The PDK used here is ASAP7 with modified .lib files: the timing, capacitance and power values were changed, while the .lef, .gds and wire RC files are unchanged. All results below are for the modified .lib, and differ from what the original PDK gives.

[config.mk]
export PLATFORM = asap7
export DESIGN_NAME = axi_burst_write_master
export DESIGN_NICKNAME = d
export VERILOG_FILES = /design/src/rtl/axi_wr_pkg.sv /design/src/rtl/axi_w_out_slice.sv /design/src/rtl/axi_burst_write_master.sv
export SDC_FILE = /design/constraint.sdc
export NUM_CORES = 1
export LEC_CHECK = 0
export BC_NLDM_LIB_FILES = /design/modified/asap7sc7p5t_AO_RVT_FF_nldm_211120.lib /design/modified/asap7sc7p5t_INVBUF_RVT_FF_nldm_220122.lib /design/modified/asap7sc7p5t_OA_RVT_FF_nldm_211120.lib /design/modified/asap7sc7p5t_SIMPLE_RVT_FF_nldm_211120.lib /design/modified/asap7sc7p5t_SEQ_RVT_FF_nldm_220123.lib
export BUFFER_PORTS_ARGS = -buffer_cell BUFx2_ASAP7_75t_R
export CORE_ASPECT_RATIO = 0.6
export CORE_MARGIN = 1.2
export CORE_UTILIZATION = 55
export CORNER = BC
export DETAILED_ROUTE_END_ITERATION = 10
export MAX_ROUTING_LAYER = M5
export PLACE_DENSITY = 0.85
export SLEW_MARGIN = 20
export SYNTH_ARGS = -nofsm -noshare
export SYNTH_HDL_FRONTEND = slang
export SYNTH_SLANG_ARGS = --single-unit
[constraint.sdc]
# times in ps, capacitances in fF
create_clock -name ACLK -period 520 [get_ports ACLK]
set_input_delay 26 -clock ACLK [delete_from_list [all_inputs] [get_ports ACLK]]
set_output_delay 26 -clock ACLK [all_outputs]
set_load 10 [all_outputs]
[src/rtl/axi_wr_pkg.sv]
// Shared types and AXI encodings for the burst write master.
package axi_wr_pkg;

    typedef enum logic [2:0] {
        ST_IDLE,
        ST_ADDR,
        ST_DATA,
        ST_RESP,
        ST_DONE
    } wm_state_t;

    localparam logic       AXI_BURST_INCR = 1'b1;
    localparam logic [1:0] AXI_RESP_OKAY  = 2'b00;

endpackage

[src/rtl/axi_w_out_slice.sv]
// Single-entry W output register: holds one beat until the slave takes it,
// accepting a new beat in the same cycle the current one drains.
module axi_w_out_slice #(
    parameter int DATA_WIDTH = 32
) (
    input  logic                  clk,
    input  logic                  rst_n,
    input  logic                  in_valid,
    output logic                  in_ready,
    input  logic [DATA_WIDTH-1:0] in_data,
    input  logic                  last_in,
    output logic                  out_valid,
    output logic [DATA_WIDTH-1:0] out_data,
    output logic                  out_last,
    input  logic                  out_ready
);

    logic                  valid_q, valid_d;
    logic [DATA_WIDTH-1:0] data_q, data_d;
    logic                  last_q, last_d;

    assign in_ready = !valid_q || out_ready;

    always_comb begin
        // NOTE: every signal gets its hold value first so no path can infer a latch.
        valid_d = valid_q;
        data_d  = data_q;
        last_d  = last_q;
        if (in_valid && in_ready) begin
            valid_d = 1'b1;
            data_d  = in_data;
            last_d  = last_in;
        end else if (out_ready) begin
            valid_d = 1'b0;
            last_d  = 1'b0;
        end
    end

    always_ff @(posedge clk or negedge rst_n) begin
        if (!rst_n) begin
            valid_q <= 1'b0;
            // NOTE: the payload is reset as well so WDATA reads 0 out of reset.
            data_q  <= '0;
            last_q  <= 1'b0;
        end else begin
            // NOTE: non-blocking assignments keep every flop sampling pre-edge values.
            valid_q <= valid_d;
            data_q  <= data_d;
            last_q  <= last_d;
        end
    end

    assign out_valid = valid_q;
    assign out_data  = data_q;
    assign out_last  = last_q;

endmodule

[src/rtl/axi_burst_write_master.sv]
// AXI4 INCR write-burst master: turns a (base, nbursts) command plus a word
// stream into fixed-length bursts on AW/W/B and drives the memory write enable.
module axi_burst_write_master
    import axi_wr_pkg::*;
#(
    parameter int W_ADDR_WIDTH = 10,
    parameter int DATA_WIDTH   = 32,
    parameter int BURST_BEATS  = 32
) (
    input  logic                    ACLK,
    input  logic                    ARESETn,
    input  logic                    cmd_valid,
    output logic                    cmd_ready,
    input  logic [W_ADDR_WIDTH-1:0] cmd_addr,
    input  logic [7:0]              cmd_nbursts,
    input  logic                    s_valid,
    output logic                    s_ready,
    input  logic [DATA_WIDTH-1:0]   s_data,
    output logic                    AWVALID,
    input  logic                    AWREADY,
    output logic [W_ADDR_WIDTH-1:0] AWADDR,
    output logic                    AWBURST,
    output logic [7:0]              AWLEN,
    output logic                    WVALID,
    input  logic                    WREADY,
    output logic [DATA_WIDTH-1:0]   WDATA,
    output logic                    WLAST,
    input  logic                    BVALID,
    output logic                    BREADY,
    input  logic [1:0]              BRESP,
    output logic                    W_EN,
    output logic                    busy,
    output logic                    done,
    output logic                    err
);

    localparam int                    CNT_W     = 9;
    localparam logic [CNT_W-1:0]      BEATS_CNT = CNT_W'(BURST_BEATS);
    localparam logic [W_ADDR_WIDTH-1:0] ADDR_STEP = W_ADDR_WIDTH'(BURST_BEATS);
    localparam logic [7:0]            AXI_LEN   = 8'(BURST_BEATS - 1);

    wm_state_t               state_q, state_d;
    logic [W_ADDR_WIDTH-1:0] addr_q, addr_d;
    logic [7:0]              left_q, left_d;
    logic [CNT_W-1:0]        loaded_q, loaded_d;
    logic                    err_q, err_d;
    logic                    cmd_ready_q, awvalid_q, bready_q, w_en_q, busy_q, done_q;

    logic slice_in_ready;
    logic s_fire;

    // The slice only fills during DATA and never beyond one burst's worth.
    assign s_ready = (state_q == ST_DATA) && slice_in_ready && (loaded_q < BEATS_CNT);
    assign s_fire  = s_valid && s_ready;

    axi_w_out_slice #(.DATA_WIDTH(DATA_WIDTH)) u_w_slice (
        .clk       (ACLK),
        .rst_n     (ARESETn),
        .in_valid  (s_fire),
        .in_ready  (slice_in_ready),
        .in_data   (s_data),
        .last_in   (loaded_q == BEATS_CNT - 1'b1),
        .out_valid (WVALID),
        .out_data  (WDATA),
        .out_last  (WLAST),
        .out_ready (WREADY)
    );

    always_comb begin
        state_d  = state_q;
        addr_d   = addr_q;
        left_d   = left_q;
        loaded_d = loaded_q;
        err_d    = err_q;
        unique case (state_q)
            ST_IDLE: if (cmd_valid && cmd_ready_q) begin
                addr_d  = cmd_addr;
                left_d  = cmd_nbursts;
                err_d   = 1'b0;
                state_d = (cmd_nbursts == 8'd0) ? ST_DONE : ST_ADDR;
            end
            ST_ADDR: if (awvalid_q && AWREADY) begin
                loaded_d = '0;
                state_d  = ST_DATA;
            end
            ST_DATA: begin
                if (s_fire) loaded_d = loaded_q + 1'b1;
                if (WVALID && WREADY && WLAST) state_d = ST_RESP;
            end
            ST_RESP: if (bready_q && BVALID) begin
                err_d   = err_q || (BRESP != AXI_RESP_OKAY);
                left_d  = left_q - 8'd1;
                addr_d  = addr_q + ADDR_STEP;
                state_d = (left_q == 8'd1) ? ST_DONE : ST_ADDR;
            end
            ST_DONE: state_d = ST_IDLE;
            default: state_d = ST_IDLE;
        endcase
    end

    // Handshake-facing outputs are registered from the next state, so no
    // valid ever depends combinationally on its ready.
    always_ff @(posedge ACLK or negedge ARESETn) begin
        if (!ARESETn) begin
            state_q     <= ST_IDLE;
            addr_q      <= '0;
            left_q      <= '0;
            loaded_q    <= '0;
            err_q       <= 1'b0;
            cmd_ready_q <= 1'b1;
            awvalid_q   <= 1'b0;
            bready_q    <= 1'b0;
            w_en_q      <= 1'b0;
            busy_q      <= 1'b0;
            done_q      <= 1'b0;
        end else begin
            state_q     <= state_d;
            addr_q      <= addr_d;
            left_q      <= left_d;
            loaded_q    <= loaded_d;
            err_q       <= err_d;
            cmd_ready_q <= (state_d == ST_IDLE);
            awvalid_q   <= (state_d == ST_ADDR);
            bready_q    <= (state_d == ST_RESP);
            w_en_q      <= (state_d == ST_ADDR) || (state_d == ST_DATA) || (state_d == ST_RESP);
            busy_q      <= (state_d != ST_IDLE);
            done_q      <= (state_d == ST_DONE);
        end
    end

    assign cmd_ready = cmd_ready_q;
    assign AWVALID   = awvalid_q;
    assign AWADDR    = awvalid_q ? addr_q : '0;
    assign AWBURST   = awvalid_q ? AXI_BURST_INCR : 1'b0;
    assign AWLEN     = awvalid_q ? AXI_LEN : 8'd0;
    assign BREADY    = bready_q;
    assign W_EN      = w_en_q;
    assign busy      = busy_q;
    assign done      = done_q;
    assign err       = err_q;

endmodule

[asap7_excerpts/config.mk]
# Excerpt of asap7/config.mk
# The design's config.mk overrides what is set with ?=.
export DONT_USE_CELLS          = *x1p*_ASAP7* *xp*_ASAP7*
export DONT_USE_CELLS          += SDF* ICG*
export IO_PLACER_H             ?= M4
export IO_PLACER_V             ?= M5
export MIN_ROUTING_LAYER       ?= M2
export MIN_CLK_ROUTING_LAYER   ?= M4
export MAX_ROUTING_LAYER       ?= M7
[asap7_excerpts/tech.lef]
# Excerpt of asap7/lef/asap7_tech_1x_201209.lef
LAYER M2
  TYPE ROUTING ;
  DIRECTION HORIZONTAL ;
  WIDTH 0.018 ;
  PITCH 0.045 0.036 ;
END M2
LAYER M3
  TYPE ROUTING ;
  DIRECTION VERTICAL ;
  PITCH 0.036 ;
  WIDTH 0.018 ;
END M3
LAYER M4
  TYPE ROUTING ;
  DIRECTION HORIZONTAL ;
  PITCH 0.048 ;
  WIDTH 0.024 ;
END M4
LAYER M5
  TYPE ROUTING ;
  DIRECTION VERTICAL ;
  PITCH 0.048 ;
  WIDTH 0.024 ;
END M5
LAYER M6
  TYPE ROUTING ;
  DIRECTION HORIZONTAL ;
  PITCH 0.064 ;
  WIDTH 0.032 ;
END M6
LAYER M7
  TYPE ROUTING ;
  DIRECTION VERTICAL ;
  PITCH 0.064 ;
  WIDTH 0.032 ;
  TYPE ROUTING ;
  DIRECTION VERTICAL ;
END M7
# Excerpt of asap7/lef/asap7sc7p5t_28_R_1x_220121a.lef
SITE asap7sc7p5t
  CLASS CORE ;
  SIZE 0.054 BY 0.270 ;
END asap7sc7p5t
[asap7_excerpts/setRC.tcl]
# Excerpt of asap7/setRC.tcl
# Resistance in kohm and capacitance in fF, per um of wire. Final timing uses extracted values instead.
set_layer_rc -layer M2 -resistance 4.62311E-02 -capacitance 1.84542E-01
set_layer_rc -layer M3 -resistance 3.63251E-02 -capacitance 1.53955E-01
set_layer_rc -layer M4 -resistance 2.03083E-02 -capacitance 1.89434E-01
set_layer_rc -layer M5 -resistance 1.93005E-02 -capacitance 1.71593E-01
set_layer_rc -layer M6 -resistance 1.18619E-02 -capacitance 1.76146E-01
set_layer_rc -layer M7 -resistance 1.25311E-02 -capacitance 1.47030E-01
set_wire_rc -signal -resistance 3.23151E-02 -capacitance 1.73323E-01
set_wire_rc -clock -resistance 5.13971E-02 -capacitance 1.44549E-01
[asap7_excerpts/modified/cells.lib]
/* Modified .lib (not the original ASAP7 values) */
/* An excerpt, not the whole library; the values are the modified ones that the flow read. Cells:
   for some kinds of gate, the type with the most instances after synthesis of run 1. It also covers
   part of the worst setup path after synthesis of run 1. Some of that path's arcs have their delay
   table, with only the index points near the path's slews and loads. Where several tables fit an
   arc's edges, the slowest sets its delay; tables that set no delay on this path are left out.
   Further tables are examples, with their first few index points only. All files have the units and
   conditions of the first. Other cells, attributes and tables are omitted. */
/* /design/modified/asap7sc7p5t_AO_RVT_FF_nldm_211120.lib (modified) */
library (asap7sc7p5t_AO_RVT_FF_nldm_211120) {
  delay_model : table_lookup;
  capacitive_load_unit (1,ff);
  leakage_power_unit : "1pW";
  time_unit : "1ps";
  voltage_unit : "1V";
  nom_voltage : 0.77;
  lu_table_template (delay_template_7x7_x1) {
    variable_1 : input_net_transition;
    variable_2 : total_output_net_capacitance;
  }
  cell (AO22x1_ASAP7_75t_R) {
    area : 0.13122;
    leakage_power () {
      value : 92.7221;
    }
    pin (Y) {
      direction : output;
      function : "(A1 * A2) + (B1 * B2)";
      max_capacitance : 46.08;
    }
    pin (A1) {
      direction : input;
      capacitance : 0.294736;
      rise_capacitance : 0.294736;
      fall_capacitance : 0.29457;
    }
    pin (A2) {
      direction : input;
      capacitance : 0.320276;
      rise_capacitance : 0.316344;
      fall_capacitance : 0.320276;
    }
    pin (B1) {
      direction : input;
      capacitance : 0.312035;
      rise_capacitance : 0.312035;
      fall_capacitance : 0.308349;
    }
    pin (B2) {
      direction : input;
      capacitance : 0.330952;
      rise_capacitance : 0.330952;
      fall_capacitance : 0.330542;
    }
  }
  cell (AO22x2_ASAP7_75t_R) {
    area : 0.1458;
    pin (Y) {
      direction : output;
      function : "(A1 * A2) + (B1 * B2)";
      max_capacitance : 92.16;
      timing () {
        related_pin : "B2";
        timing_sense : positive_unate;
        timing_type : combinational;
        when : "(!A1 * A2 * B1)";
        cell_rise (delay_template_7x7_x1) {
          index_1 ("20, 40");
          index_2 ("1.44, 2.88, 5.76");
          values ( \
            "24.6648, 27.9006, 33.4086", \
            "29.5375, 32.8565, 38.4829" \
          );
        }
      }
    }
    pin (A1) {
      direction : input;
      capacitance : 0.40662;
      rise_capacitance : 0.40662;
      fall_capacitance : 0.406366;
    }
    pin (A2) {
      direction : input;
      capacitance : 0.441935;
      rise_capacitance : 0.436654;
      fall_capacitance : 0.441935;
    }
    pin (B1) {
      direction : input;
      capacitance : 0.432661;
      rise_capacitance : 0.432661;
      fall_capacitance : 0.427304;
    }
    pin (B2) {
      direction : input;
      capacitance : 0.460624;
      rise_capacitance : 0.460624;
      fall_capacitance : 0.460598;
    }
  }
}
/* /design/modified/asap7sc7p5t_INVBUF_RVT_FF_nldm_220122.lib (modified) */
library (asap7sc7p5t_INVBUF_RVT_FF_nldm_211120) {
  lu_table_template (delay_template_7x7_x1) {
    variable_1 : input_net_transition;
    variable_2 : total_output_net_capacitance;
  }
  cell (BUFx2_ASAP7_75t_R) {
    area : 0.0729;
    leakage_power () {
      value : 109.593;
    }
    pin (Y) {
      direction : output;
      function : "A";
      max_capacitance : 92.16;
      timing () {
        related_pin : "A";
        timing_sense : positive_unate;
        timing_type : combinational;
        cell_fall (delay_template_7x7_x1) {
          index_1 ("20, 40, 80");
          index_2 ("1.44, 2.88, 5.76");
          values ( \
            "20.8824, 23.4363, 27.7935", \
            "26.3501, 29.0528, 33.5586", \
            "33.9642, 36.8781, 41.508" \
          );
        }
      }
    }
    pin (A) {
      direction : input;
      capacitance : 0.55396;
      rise_capacitance : 0.55396;
      fall_capacitance : 0.553638;
    }
  }
  cell (INVx1_ASAP7_75t_R) {
    area : 0.04374;
    leakage_power () {
      value : 70.7772;
    }
    pin (Y) {
      direction : output;
      function : "!A";
      max_capacitance : 46.08;
    }
    pin (A) {
      direction : input;
      capacitance : 0.629019;
      rise_capacitance : 0.628984;
      fall_capacitance : 0.629019;
    }
  }
  cell (INVx3_ASAP7_75t_R) {
    area : 0.0729;
    pin (Y) {
      direction : output;
      function : "!A";
      max_capacitance : 92.16;
      timing () {
        related_pin : "A";
        timing_sense : negative_unate;
        timing_type : combinational;
        cell_fall (delay_template_7x7_x1) {
          index_1 ("40, 80");
          index_2 ("11.52, 23.04");
          values ( \
            "30.4023, 45.0531", \
            "39.4062, 58.686" \
          );
        }
      }
    }
    pin (A) {
      direction : input;
      capacitance : 1.80269;
      rise_capacitance : 1.80198;
      fall_capacitance : 1.80269;
    }
  }
}
/* /design/modified/asap7sc7p5t_OA_RVT_FF_nldm_211120.lib (modified) */
library (asap7sc7p5t_OA_RVT_FF_nldm_211120) {
  lu_table_template (delay_template_7x7_x1) {
    variable_1 : input_net_transition;
    variable_2 : total_output_net_capacitance;
  }
  power_lut_template (power_template_7x7_x1) {
    variable_1 : input_transition_time;
    variable_2 : total_output_net_capacitance;
  }
  cell (OA21x2_ASAP7_75t_R) {
    area : 0.10206;
    leakage_power () {
      value : 156.279;
    }
    pin (Y) {
      direction : output;
      function : "(A1 * B) + (A2 * B)";
      max_capacitance : 92.16;
      timing () {
        related_pin : "A1";
        timing_sense : positive_unate;
        timing_type : combinational;
        cell_rise (delay_template_7x7_x1) {
          index_1 ("5, 10, 20");
          index_2 ("1.44, 2.88, 5.76");
          values ( \
            "17.6737, 20.5333, 25.4315", \
            "19.3252, 22.1854, 27.0798", \
            "22.4914, 25.3222, 30.2066" \
          );
        }
      }
      internal_power () {
        related_pin : "B";
        when : "(!A1 * A2)";
        rise_power (power_template_7x7_x1) {
          index_1 ("5, 10");
          index_2 ("1.44, 2.88, 5.76");
          values ( \
            "0.145926, 0.152679, 0.160204", \
            "0.141961, 0.148266, 0.156191" \
          );
        }
      }
    }
    pin (A1) {
      direction : input;
      capacitance : 0.51942;
      rise_capacitance : 0.512501;
      fall_capacitance : 0.51942;
    }
    pin (A2) {
      direction : input;
      capacitance : 0.544732;
      rise_capacitance : 0.544732;
      fall_capacitance : 0.544674;
    }
    pin (B) {
      direction : input;
      capacitance : 0.53451;
      rise_capacitance : 0.53451;
      fall_capacitance : 0.528572;
    }
  }
}
/* /design/modified/asap7sc7p5t_SIMPLE_RVT_FF_nldm_211120.lib (modified) */
library (asap7sc7p5t_SIMPLE_RVT_FF_nldm_250407) {
  lu_table_template (delay_template_7x7) {
    variable_1 : input_net_transition;
    variable_2 : total_output_net_capacitance;
  }
  power_lut_template (power_template_7x7) {
    variable_1 : input_transition_time;
    variable_2 : total_output_net_capacitance;
  }
  cell (AND5x1_ASAP7_75t_R) {
    area : 0.11664;
    cell_leakage_power : 103.551;
    leakage_power () {
      value : 103.551;
    }
    pin (Y) {
      direction : output;
      function : "(A * B * C * D * E)";
      max_capacitance : 368.64;
      timing () {
        related_pin : "A";
        timing_sense : positive_unate;
        timing_type : combinational;
        cell_rise (delay_template_7x7) {
          index_1 ("5, 10, 20");
          index_2 ("5.76, 11.52");
          values ( \
            "47.2008, 66.6391", \
            "48.6059, 68.0304", \
            "51.681, 71.1244" \
          );
        }
      }
    }
    pin (A) {
      direction : input;
      capacitance : 0.396047;
      rise_capacitance : 0.39474;
      fall_capacitance : 0.396047;
    }
    pin (B) {
      direction : input;
      capacitance : 0.364727;
      rise_capacitance : 0.364727;
      fall_capacitance : 0.357636;
    }
    pin (C) {
      direction : input;
      capacitance : 0.363738;
      rise_capacitance : 0.363738;
      fall_capacitance : 0.356014;
    }
    pin (D) {
      direction : input;
      capacitance : 0.363513;
      rise_capacitance : 0.363513;
      fall_capacitance : 0.355366;
    }
    pin (E) {
      direction : input;
      capacitance : 0.392284;
      rise_capacitance : 0.392284;
      fall_capacitance : 0.383528;
    }
  }
  cell (NAND2x1_ASAP7_75t_R) {
    area : 0.08748;
    cell_leakage_power : 137.283;
    leakage_power () {
      value : 137.283;
    }
    pin (Y) {
      direction : output;
      function : "(!A) + (!B)";
      max_capacitance : 46.08;
      timing () {
        related_pin : "B";
        timing_sense : negative_unate;
        timing_type : combinational;
        cell_rise (delay_template_7x7) {
          index_1 ("10, 20, 40");
          index_2 ("1.44, 2.88");
          values ( \
            "13.288, 18.6129", \
            "17.2056, 23.1348", \
            "22.7666, 30.5505" \
          );
        }
      }
    }
    pin (A) {
      direction : input;
      capacitance : 0.744496;
      rise_capacitance : 0.744496;
      fall_capacitance : 0.721264;
    }
    pin (B) {
      direction : input;
      capacitance : 0.745579;
      rise_capacitance : 0.744469;
      fall_capacitance : 0.745579;
    }
  }
  cell (NOR2x1_ASAP7_75t_R) {
    area : 0.08748;
    cell_leakage_power : 62.8459;
    leakage_power () {
      value : 62.8459;
    }
    pin (Y) {
      direction : output;
      function : "(!A * !B)";
      max_capacitance : 46.08;
      timing () {
        related_pin : "A";
        timing_sense : negative_unate;
        timing_type : combinational;
        cell_rise (delay_template_7x7) {
          index_1 ("5, 10, 20");
          index_2 ("0.72, 1.44");
          values ( \
            "7.41358, 9.47765", \
            "8.74522, 10.8752", \
            "10.4608, 13.0003" \
          );
        }
      }
    }
    pin (A) {
      direction : input;
      capacitance : 0.904235;
      rise_capacitance : 0.873783;
      fall_capacitance : 0.904235;
    }
    pin (B) {
      direction : input;
      capacitance : 0.916478;
      rise_capacitance : 0.916478;
      fall_capacitance : 0.914851;
    }
  }
  cell (OR2x2_ASAP7_75t_R) {
    area : 0.08748;
    cell_leakage_power : 131.363;
    leakage_power () {
      value : 131.363;
    }
    pin (Y) {
      direction : output;
      function : "(A) + (B)";
      max_capacitance : 92.16;
      internal_power () {
        related_pin : "B";
        rise_power (power_template_7x7) {
          index_1 ("5, 10, 20");
          index_2 ("1.44, 2.88");
          values ( \
            "0.254778, 0.267287", \
            "0.247454, 0.259325", \
            "0.237982, 0.245958" \
          );
        }
      }
    }
    pin (A) {
      direction : input;
      capacitance : 0.574119;
      rise_capacitance : 0.561511;
      fall_capacitance : 0.574119;
    }
    pin (B) {
      direction : input;
      capacitance : 0.572042;
      rise_capacitance : 0.572042;
      fall_capacitance : 0.571471;
    }
  }
  cell (OR5x1_ASAP7_75t_R) {
    area : 0.11664;
    pin (Y) {
      direction : output;
      function : "(A) + (B) + (C) + (D) + (E)";
      max_capacitance : 46.08;
      timing () {
        related_pin : "E";
        timing_sense : positive_unate;
        timing_type : combinational;
        cell_fall (delay_template_7x7) {
          index_1 ("40, 80, 160");
          index_2 ("0.72, 1.44, 2.88");
          values ( \
            "64.3933, 70.0617, 79.2476", \
            "69.7516, 75.597, 85.0585", \
            "77.3659, 83.467, 93.2209" \
          );
        }
      }
    }
    pin (A) {
      direction : input;
      capacitance : 0.56734;
      rise_capacitance : 0.56734;
      fall_capacitance : 0.565436;
    }
    pin (B) {
      direction : input;
      capacitance : 0.522478;
      rise_capacitance : 0.511084;
      fall_capacitance : 0.522478;
    }
    pin (C) {
      direction : input;
      capacitance : 0.520474;
      rise_capacitance : 0.508527;
      fall_capacitance : 0.520474;
    }
    pin (D) {
      direction : input;
      capacitance : 0.52088;
      rise_capacitance : 0.508005;
      fall_capacitance : 0.52088;
    }
    pin (E) {
      direction : input;
      capacitance : 0.561649;
      rise_capacitance : 0.547954;
      fall_capacitance : 0.561649;
    }
  }
  cell (TIEHIx1_ASAP7_75t_R) {
    area : 0.04374;
    cell_leakage_power : 1.53078;
    leakage_power () {
      value : 1.53078;
    }
    pin (H) {
      direction : output;
      function : "1";
    }
  }
}
/* /design/modified/asap7sc7p5t_SEQ_RVT_FF_nldm_220123.lib (modified) */
library (asap7sc7p5t_SEQ_RVT_FF_nldm_220123) {
  lu_table_template (delay_template_7x7) {
    variable_1 : input_net_transition;
    variable_2 : total_output_net_capacitance;
  }
  power_lut_template (passive_power_template_7x1) {
    variable_1 : input_transition_time;
  }
  cell (DFFASRHQNx1_ASAP7_75t_R) {
    area : 0.37908;
    leakage_power () {
      value : 337.488;
    }
    pin (QN) {
      direction : output;
      function : "IQN";
      max_capacitance : 46.08;
      timing () {
        related_pin : "CLK";
        timing_sense : non_unate;
        timing_type : rising_edge;
        cell_rise (delay_template_7x7) {
          index_1 ("5, 10");
          index_2 ("1.44, 2.88, 5.76");
          values ( \
            "77.7135, 88.9064, 107.488", \
            "80.6419, 91.8401, 110.418" \
          );
        }
      }
    }
    pin (CLK) {
      direction : input;
      capacitance : 0.508184;
      rise_capacitance : 0.508184;
      fall_capacitance : 0.507988;
      internal_power () {
        when : "(!D * !RESETN * !SETN * !QN)";
        rise_power (passive_power_template_7x1) {
          index_1 ("5, 10, 20");
          values ( \
            "0.17394, 0.171423, 0.168985" \
          );
        }
      }
    }
    pin (D) {
      direction : input;
      capacitance : 0.629663;
      rise_capacitance : 0.629663;
      fall_capacitance : 0.626716;
    }
    pin (RESETN) {
      direction : input;
      capacitance : 0.810938;
      rise_capacitance : 0.810938;
      fall_capacitance : 0.808306;
    }
    pin (SETN) {
      direction : input;
      capacitance : 1.1761;
      rise_capacitance : 1.17373;
      fall_capacitance : 1.1761;
    }
    ff (IQN,IQNN) {
      clear : "!SETN";
      clocked_on : "CLK";
      next_state : "!D";
      preset : "!RESETN";
    }
  }
}
The following results are with the modified .lib, not the original.
Use of the excerpt's cells after synthesis of run 1
Instances and area: DFFASRHQNx1 (count 70, area 26.536 sq um); INVx1 (count 63, area 2.756 sq um); OA21x2 (count 37, area 3.776 sq um); OR2x2 (count 37, area 3.237 sq um); BUFx2 (count 31, area 2.260 sq um); NOR2x1 (count 19, area 1.662 sq um); AO22x1 (count 12, area 1.575 sq um); AND5x1 (count 9, area 1.050 sq um); NAND2x1 (count 7, area 0.612 sq um); OR5x1 (count 6, area 0.700 sq um); AO22x2 (count 1, area 0.146 sq um); INVx3 (count 1, area 0.073 sq um); TIEHIx1 (count 1, area 0.044 sq um); other types (22) (count 90, area 10.031 sq um); total (count 384, area 54.456 sq um).

Slew, load and delay along the worst setup path after synthesis of run 1
OpenSTA, ideal clock, no wires.

Path kind: register -> register. Clock arrival at the launching flip-flop: 0.0 ps.

Arc by arc: DFFASRHQNx1 (timing arc CLK -> QN, edges rise -> rise, input slew 0.0 ps, load capacitance 2.76 fF, cell delay 85.0 ps, output arrival 85.0 ps); INVx3 (timing arc A -> Y, edges rise -> fall, input slew 51.2 ps, load capacitance 15.55 fF, cell delay 38.5 ps, output arrival 123.5 ps); OR5x1 (timing arc E -> Y, edges fall -> fall, input slew 50.3 ps, load capacitance 1.95 fF, cell delay 74.7 ps, output arrival 198.3 ps); BUFx2 (timing arc A -> Y, edges fall -> fall, input slew 32.4 ps, load capacitance 3.65 fF, cell delay 28.1 ps, output arrival 226.4 ps); NAND2x1 (timing arc B -> Y, edges fall -> rise, input slew 15.0 ps, load capacitance 1.48 fF, cell delay 15.4 ps, output arrival 241.8 ps); BUFx3 (timing arc A -> Y, edges rise -> rise, input slew 26.8 ps, load capacitance 8.20 fF, cell delay 27.5 ps, output arrival 269.2 ps); AO22x2 (timing arc B2 -> Y, edges rise -> rise, input slew 22.7 ps, load capacitance 0.63 fF, cell delay 23.5 ps, output arrival 292.7 ps).

Arrival: 292.7 ps. Data required time: 491.5 ps. Path slack: 198.8 ps.

The following results are with the modified .lib, not the original.
==> summary.md, run 1 <==
| Metric | Value |
|---|---|
| Status | `finished, final reports clean` |
| Max_cap viols | `0` |
| Drt drc | `0` |
| Xor and xnor area share after synthesis | `0%` |
| Hold path start | `s_data[23]` |
| Vias in the first global route | `4450` |
| Largest area contributor in the netlist | `DFFASRHQNx1` |
| Post-route ant nets | `0` |
| Hold WC Path Type | `input pin to register` |
| Relative slew slack | `32.2%` |
| Leak pwr | `56.2 nW` |
| RSZ-0062 raised after global routing | `no` |
| Critical path class | `register to register` |
| Max Root-Sink Buffers | `2` |
| Final setup vio count | `0` |
| Vias per std cell | `6.55` |
| DRT iter0 DRCs | `117` |
| Setup TNS | `0 ps` |
| I/O pins | `120` |
| Post-route insts no fill | `733` |
| CTS tree | `built` |
| Rows | `27` |
| Synth warn | `1` |
| 1st-pass router iterations | `4` |
| Ratio of cells with drive above 1 in the final layout | `51.5%` |
| Filler instances | `356` |
| Worst setup slack after layout | `109 ps` |
| Pins Over Slew Limit | `0` |
| Post-Route Skew | `3.52 ps` |
| Finished Core Util | `82.8%` |
| DIE WIDTH | `15.2 um` |
| H-tree depth | `3` |
| Reg2reg setup slack | `109 ps` |
| Largest cells by area after synthesis | `DFFASRHQNx1 (49%), OA21x2 (6.9%), OR2x2 (5.9%)` |
| Routed vias | `4800` |
| Initial Util | `58.4%` |
| Compound-Gate Fraction of Synth Area | `21.0%` |
| Sequential fraction of the synthesis area | `48.7%` |
| CP peak stage delay | `130 ps` |
| Final #Nets | `733` |
| CTS Buf Count | `9` |
| Simple-gate portion of the synthesized area | `20.3%` |
| Worst Path Required | `552 ps` |
| First-pass GRT wire length | `2130 um` |
| Crit path launch type | `register` |
| Max IR drop VDD | `0.00379 V` |
| Synth unique cells | `35` |
| Clk Latency, worst-skew pair | `55 ps` |
| Largest net degree at the start of global routing | `71` |
| Die footprint | `154 um^2` |
| Highest-count cells in the layout ignoring fill and taps | `BUFx2 (234), DFFASRHQNx1 (70), TIEHIx1 (70)` |
| Cell area after synthesis | `54.5 um^2` |
| Yosys top cell area share | `48.7%` |
| Final Hold Violating Endpoints | `0` |
| Clock transition at path regs | `21 ps` |
| Hold EP | `u_w_slice.out_data[23]$_DFFE_PN0P_` |
| Crit. End Element | `register` |
| IO buf count | `116` |
| Dpl cells | `597` |
| Syn_area_per_cell | `0.142 um^2` |
| Placed wire-length estimate | `897 um` |
| CTS root buf | `BUFx4` |
| Tcrit/Tclk final | `79.1%` |
| Synth Flop Type | `DFFASRHQNx1` |
| CP max stage cell | `DFFASRHQNx1` |
| Power per cell area | `14600 mW/mm^2` |
| Routed wire per std cell | `1.87 um` |
| Reg2reg start | `done$_DFF_PN0_` |
| CTS resizes | `0` |
| Hold Path Depth | `4` |
| Placement Setup Slack | `122 ps` |
| Gr usage total | `14.1%` |
| Core Area | `93.3 um^2` |
| Synth Register Bits | `70` |
| Sink Count | `70` |
| CP cell instances | `AND2x2 > AND5x1 > OR2x2 > OA21x2` |
| Gpl congestion | `0.600` |
| Fmax | `2430 MHz` |
| Gate Count Post-Synth | `384` |
| Slew of the pin with the lowest slew margin | `217 ps` |
| Area growth syn-to-layout | `41.9%` |
| Post-synthesis adder-cell area fraction | `0%` |
| Crit Path Max Fanout | `35` |
| Async S/R FF share, synth | `100%` |
| Remaining Overflow, GRT | `0` |
| R2R Path End | `u_w_slice.out_data[1]$_DFFE_PN0P_` |
| Largest family of logic cells by synthesized area | `compound AO/OA/AOI/OAI gates` |
| Register-to-Register Path Depth | `4` |
| Diode count | `0` |
| Tmin final | `411 ps` |
| Die Height | `10.1 um` |
| Worst endpoint data arrival time | `443 ps` |
| Leading cell type in the layout, fill and taps excluded | `BUFx2` |
| Post-Route WL | `1370 um` |
==> final cells by class <==
type / instances / area [um^2] / share of cell area (%)
Clock inverter: 4 / 0.569 / 0.736
Sequential cell: 70 / 26.5 / 34.3
Tap cell: 54 / 1.57 / 2.04
Clock buffer: 12 / 1.91 / 2.47
Inverter: 66 / 2.95 / 3.81
Multi-Input combinational cell: 214 / 22.5 / 29.2
Tie cell: 73 / 3.19 / 4.13
Timing Repair Buffer: 240 / 18.0 / 23.3
==> sequential cells by signal, indices dropped and copies added (netlist names), 2 cells and up <==
register,count
u_w_slice.out_data,32
left_q,8
state_q,2
loaded_q,9
addr_q,10
==> per-layer routing <==
metal  vias to the layer above  global-route usage [%]  share of wire (%)  routed length [um]
M2                        2478                    23.7                 32                 444
M6                           0                       -                  0                   0
M5                           0                    3.94                5.6                  77
M1                        1801                       -                  -                   -
M3                         428                    21.5                 48                 663
M4                          93                    4.15                 14                 186
M7                           -                       -                  0                   0
==> what timing repair did <==
item	in CTS	in global routing
hold buffers	96	22
endpoints found under the hold margin	114	43
setup buffers	0	0
==> metrics by stage <==
stage	area, um^2	power (mW)	hold slack (ps)
6_report	77.3	1.13	2.09
3_3_place_gp	65.6	0.926	37.0
3_5_place_dp	65.6	0.934	37.3
5_1_grt	77.3	1.17	0.212
4_1_cts	75.1	1.12	0.0669
2_1_floorplan	57.6	0.817	-23.5
==> logic make-up after synthesis <==
group,Yosys count
and+or+nand+nor,117
other,2
DFF,70
buffers and inverters,98
AOI/OAI and AO/OA,97
==> worst max-delay path: cells and delay by family (launching register included) <==
kind,cells,cell delay (ps)
AND/OR/NAND/NOR,3,222
AO/OA/AOI/OAI,1,20
flip-flops,1,130
==> worst max path at each step <==
stage	start	to	depth (start not counted)
floorplan	done$_DFF_PN0_	left_q[5]$_DFFE_PN0P_	6
global route	done$_DFF_PN0_	u_w_slice.out_data[1]$_DFFE_PN0P_	4
detailed placement	done$_DFF_PN0_	left_q[0]$_DFFE_PN0P_	4
CTS	done$_DFF_PN0_	left_q[2]$_DFFE_PN0P_	4
global placement	done$_DFF_PN0_	left_q[0]$_DFFE_PN0P_	4
finish	done$_DFF_PN0_	u_w_slice.out_data[1]$_DFFE_PN0P_	4
==> cells in the mapped netlist (2+ instances only) <==
| master | count |
|---|---|
| DFFASRHQNx1 | 70 |
| INVx1 | 63 |
| OA21x2 | 37 |
| OR2x2 | 37 |
| BUFx2 | 31 |
| NOR2x1 | 19 |
| AO22x1 | 12 |
| OR4x1 | 11 |
| AO21x1 | 10 |
| AOI22x1 | 10 |
| AND4x1 | 9 |
| AND5x1 | 9 |
| AND2x2 | 7 |
| NAND2x1 | 7 |
| OAI21x1 | 7 |
| OR5x1 | 6 |
| AND3x1 | 5 |
| OA211x2 | 5 |
| AO221x1 | 4 |
| AOI21x1 | 4 |
| OR3x1 | 4 |
| AO32x1 | 2 |
| INVx2 | 2 |
| OAI22x1 | 2 |
==> report_power, final <==
part	internal (mW)	switching, mW
Sequential	0.178	0.0607
Combinational	0.228	0.494
Clock	0.0883	0.0800
No activity file was read; power rests on OpenSTA's default activity.
==> run 2: changes to the inputs <==
--- a/config.mk
+++ b/config.mk
@@ -9,11 +9,11 @@
 export BUFFER_PORTS_ARGS = -buffer_cell BUFx2_ASAP7_75t_R
 export CORE_ASPECT_RATIO = 0.6
 export CORE_MARGIN = 1.2
-export CORE_UTILIZATION = 55
+export CORE_UTILIZATION = 48
 export CORNER = BC
 export DETAILED_ROUTE_END_ITERATION = 10
 export MAX_ROUTING_LAYER = M5
-export PLACE_DENSITY = 0.85
+export PLACE_DENSITY = 0.79
 export SLEW_MARGIN = 20
 export SYNTH_ARGS = -nofsm -noshare
 export SYNTH_HDL_FRONTEND = slang
==> constraint.sdc (replaced) <==
# times in ps, capacitances in fF
create_clock -name ACLK -period 365 [get_ports ACLK]
set_input_delay 18.25 -clock ACLK [delete_from_list [all_inputs] [get_ports ACLK]]
set_output_delay 18.25 -clock ACLK [all_outputs]
set_load 10 [all_outputs]
The following results are with the modified .lib, not the original.
==> run 2 against run 1 <==
Critical path depth grew 1. Hold slack lost 0.98 ps. Cell count grew 5.7%. Design area grew 3.2%. Total power grew 53%.
==> summary.md, run 2 (synthesized netlist as in run 1, its figures left out) <==
| Metric | Value |
|---|---|
| Sequential cell fraction of total power | `19.7%` |
| Final setup vio count | `0` |
| Fin Hold WS | `1.10 ps` |
| Crit. End Element | `register` |
| Core Area | `111 um^2` |
| Setup TNS | `0 ps` |
| Largest register FFs | `32` |
| Clk Latency, worst-skew pair | `54 ps` |
| Multi-input gate area | `22.5 um^2` |
| CTS tree | `built` |
| Leak pwr | `58.4 nW` |
| Post-Route WL | `1430 um` |
| Vias per std cell | `6.43` |
| CTS Buf Count | `9` |
| Final #Nets | `770` |
| Design area | `79.8 um^2` |
| Power per cell area | `21600 mW/mm^2` |
| Reg2reg start | `done$_DFF_PN0_` |
| Clock Power Share | `14.9%` |
| Reg2reg setup slack | `12 ps` |
| Post-Route Skew | `3.02 ps` |
| CTS resizes | `0` |
| Internal power | `799 uW` |
| Diode count | `0` |
| Filler instances | `579` |
| Post-CTS setup repair buffer count | `0` |
| R2R Path End | `addr_q[7]$_DFFE_PN0P_` |
| RSZ-0062 raised after global routing | `no` |
| Design Power | `1.72 mW` |
| Pins Over Slew Limit | `0` |
| Post-place instance area | `66.4 um^2` |
| Worst setup slack after layout | `12.1 ps` |
| Routed wire per std cell | `1.84 um` |
| Tmin final | `353 ps` |
| Vias in the first global route | `4660` |
| Combined flip-flop and latch cell area | `26.5 um^2` |
| Status | `finished, final reports clean` |
| Critical path class | `register to register` |
| I/O pins | `120` |
| Register-to-Register Path Depth | `5` |
| Worst endpoint data arrival time | `397 ps` |
| Remaining Overflow, GRT | `0` |
| Crit Path Max Fanout | `13` |
| Relative slew slack | `54.6%` |
| Routed vias | `4984` |
| Die Height | `10.7 um` |
| Finished Core Util | `72.1%` |
| DIE WIDTH | `16.2 um` |
| Post-route ant nets | `0` |
| Placed wire-length estimate | `942 um` |
| Crit path launch type | `register` |
| Hold WC Path Type | `input pin to register` |
| Sw power | `926 uW` |
| Fmax | `2830 MHz` |
| Initial Util | `49.2%` |
| Final Hold Violating Endpoints | `0` |
| Rows | `30` |
| Placement Setup Slack | `30.3 ps` |
| Largest net degree at the start of global routing | `36` |
| Gate power share | `65.4%` |
| Tcrit/Tclk final | `96.7%` |
| Sink Count | `70` |
| First-pass GRT wire length | `2250 um` |
| Gr usage total | `13.1%` |
| Gpl congestion | `0.642` |
| Highest-count cells in the layout ignoring fill and taps | `BUFx2 (266), DFFASRHQNx1 (70), TIEHIx1 (70)` |
| 1st-pass router iterations | `4` |
| Leading cell type in the layout, fill and taps excluded | `BUFx2` |
| Area growth syn-to-layout | `46.5%` |
| DRT iter0 DRCs | `95` |
| Max_cap viols | `0` |
| H-tree depth | `3` |
| Sw Share | `53.7%` |
| Post-route insts no fill | `775` |
| Worst Path Required | `409 ps` |
| Max Root-Sink Buffers | `2` |
| Drt drc | `0` |
| Dpl cells | `610` |
| CTS root buf | `BUFx4` |
| # hold bufs at CTS | `126` |
| Ratio of cells with drive above 1 in the final layout | `54.0%` |
| Hold EP | `loaded_q[5]$_DFFE_PN0P_` |
| Hold Path Depth | `4` |
| Die footprint | `172 um^2` |
| IO buf count | `116` |
| Hold path start | `s_valid` |
| Slew of the pin with the lowest slew margin | `145 ps` |
| Max IR drop VDD | `0.00487 V` |
| Clock transition at path regs | `20 ps` |
## run 2: critical path, cell delays in order (launching register included)
cell	delay, ps
DFFASRHQNx1	104
INVx3	28
OR5x1	102
NAND2x1	58
BUFx3	33
AOI22x1	14
## run 2: area by class of cell
cell class                      count  share of cell area (%)
Clock buffer                       13                    2.83
Clock inverter                      2                   0.219
Inverter                           66                    3.69
Multi-Input combinational cell    214                    28.3
Sequential cell                    70                    33.3
Tap cell                           60                    2.19
Tie cell                           73                    4.00
Timing Repair Buffer              277                    25.5
## run 2: routing by layer
| layer | up-vias | global-route usage (%) | routed length, um |
|---|---|---|---|
| M1 | 1874 | - | - |
| M2 | 2607 | 23.2 | 518 |
| M3 | 430 | 19.3 | 653 |
| M4 | 73 | 4.02 | 190 |
| M5 | 0 | 3.01 | 65 |
| M6 | 0 | - | 0 |
| M7 | - | - | 0 |
## run 2: worst max-delay path by stage
stage                               from               endpoint  depth (start not counted)
after global placement    done$_DFF_PN0_  addr_q[7]$_DFFE_PN0P_                          5
after floorplan           done$_DFF_PN0_  left_q[5]$_DFFE_PN0P_                          6
after detailed placement  done$_DFF_PN0_  addr_q[7]$_DFFE_PN0P_                          5
after global routing      done$_DFF_PN0_  addr_q[7]$_DFFE_PN0P_                          5
final                     done$_DFF_PN0_  addr_q[7]$_DFFE_PN0P_                          5
after CTS                 done$_DFF_PN0_  addr_q[7]$_DFFE_PN0P_                          5
## run 2: power by group through the flow
stage / Clock, mW / Combinational (mW) / Sequential [mW]
6_report: 0.257 / 1.13 / 0.340
2_1_floorplan: 0 / 0.837 / 0.326
5_1_grt: 0.266 / 1.17 / 0.348
3_3_place_gp: 0 / 0.989 / 0.338
3_5_place_dp: 0 / 0.997 / 0.340
4_1_cts: 0.259 / 1.11 / 0.337
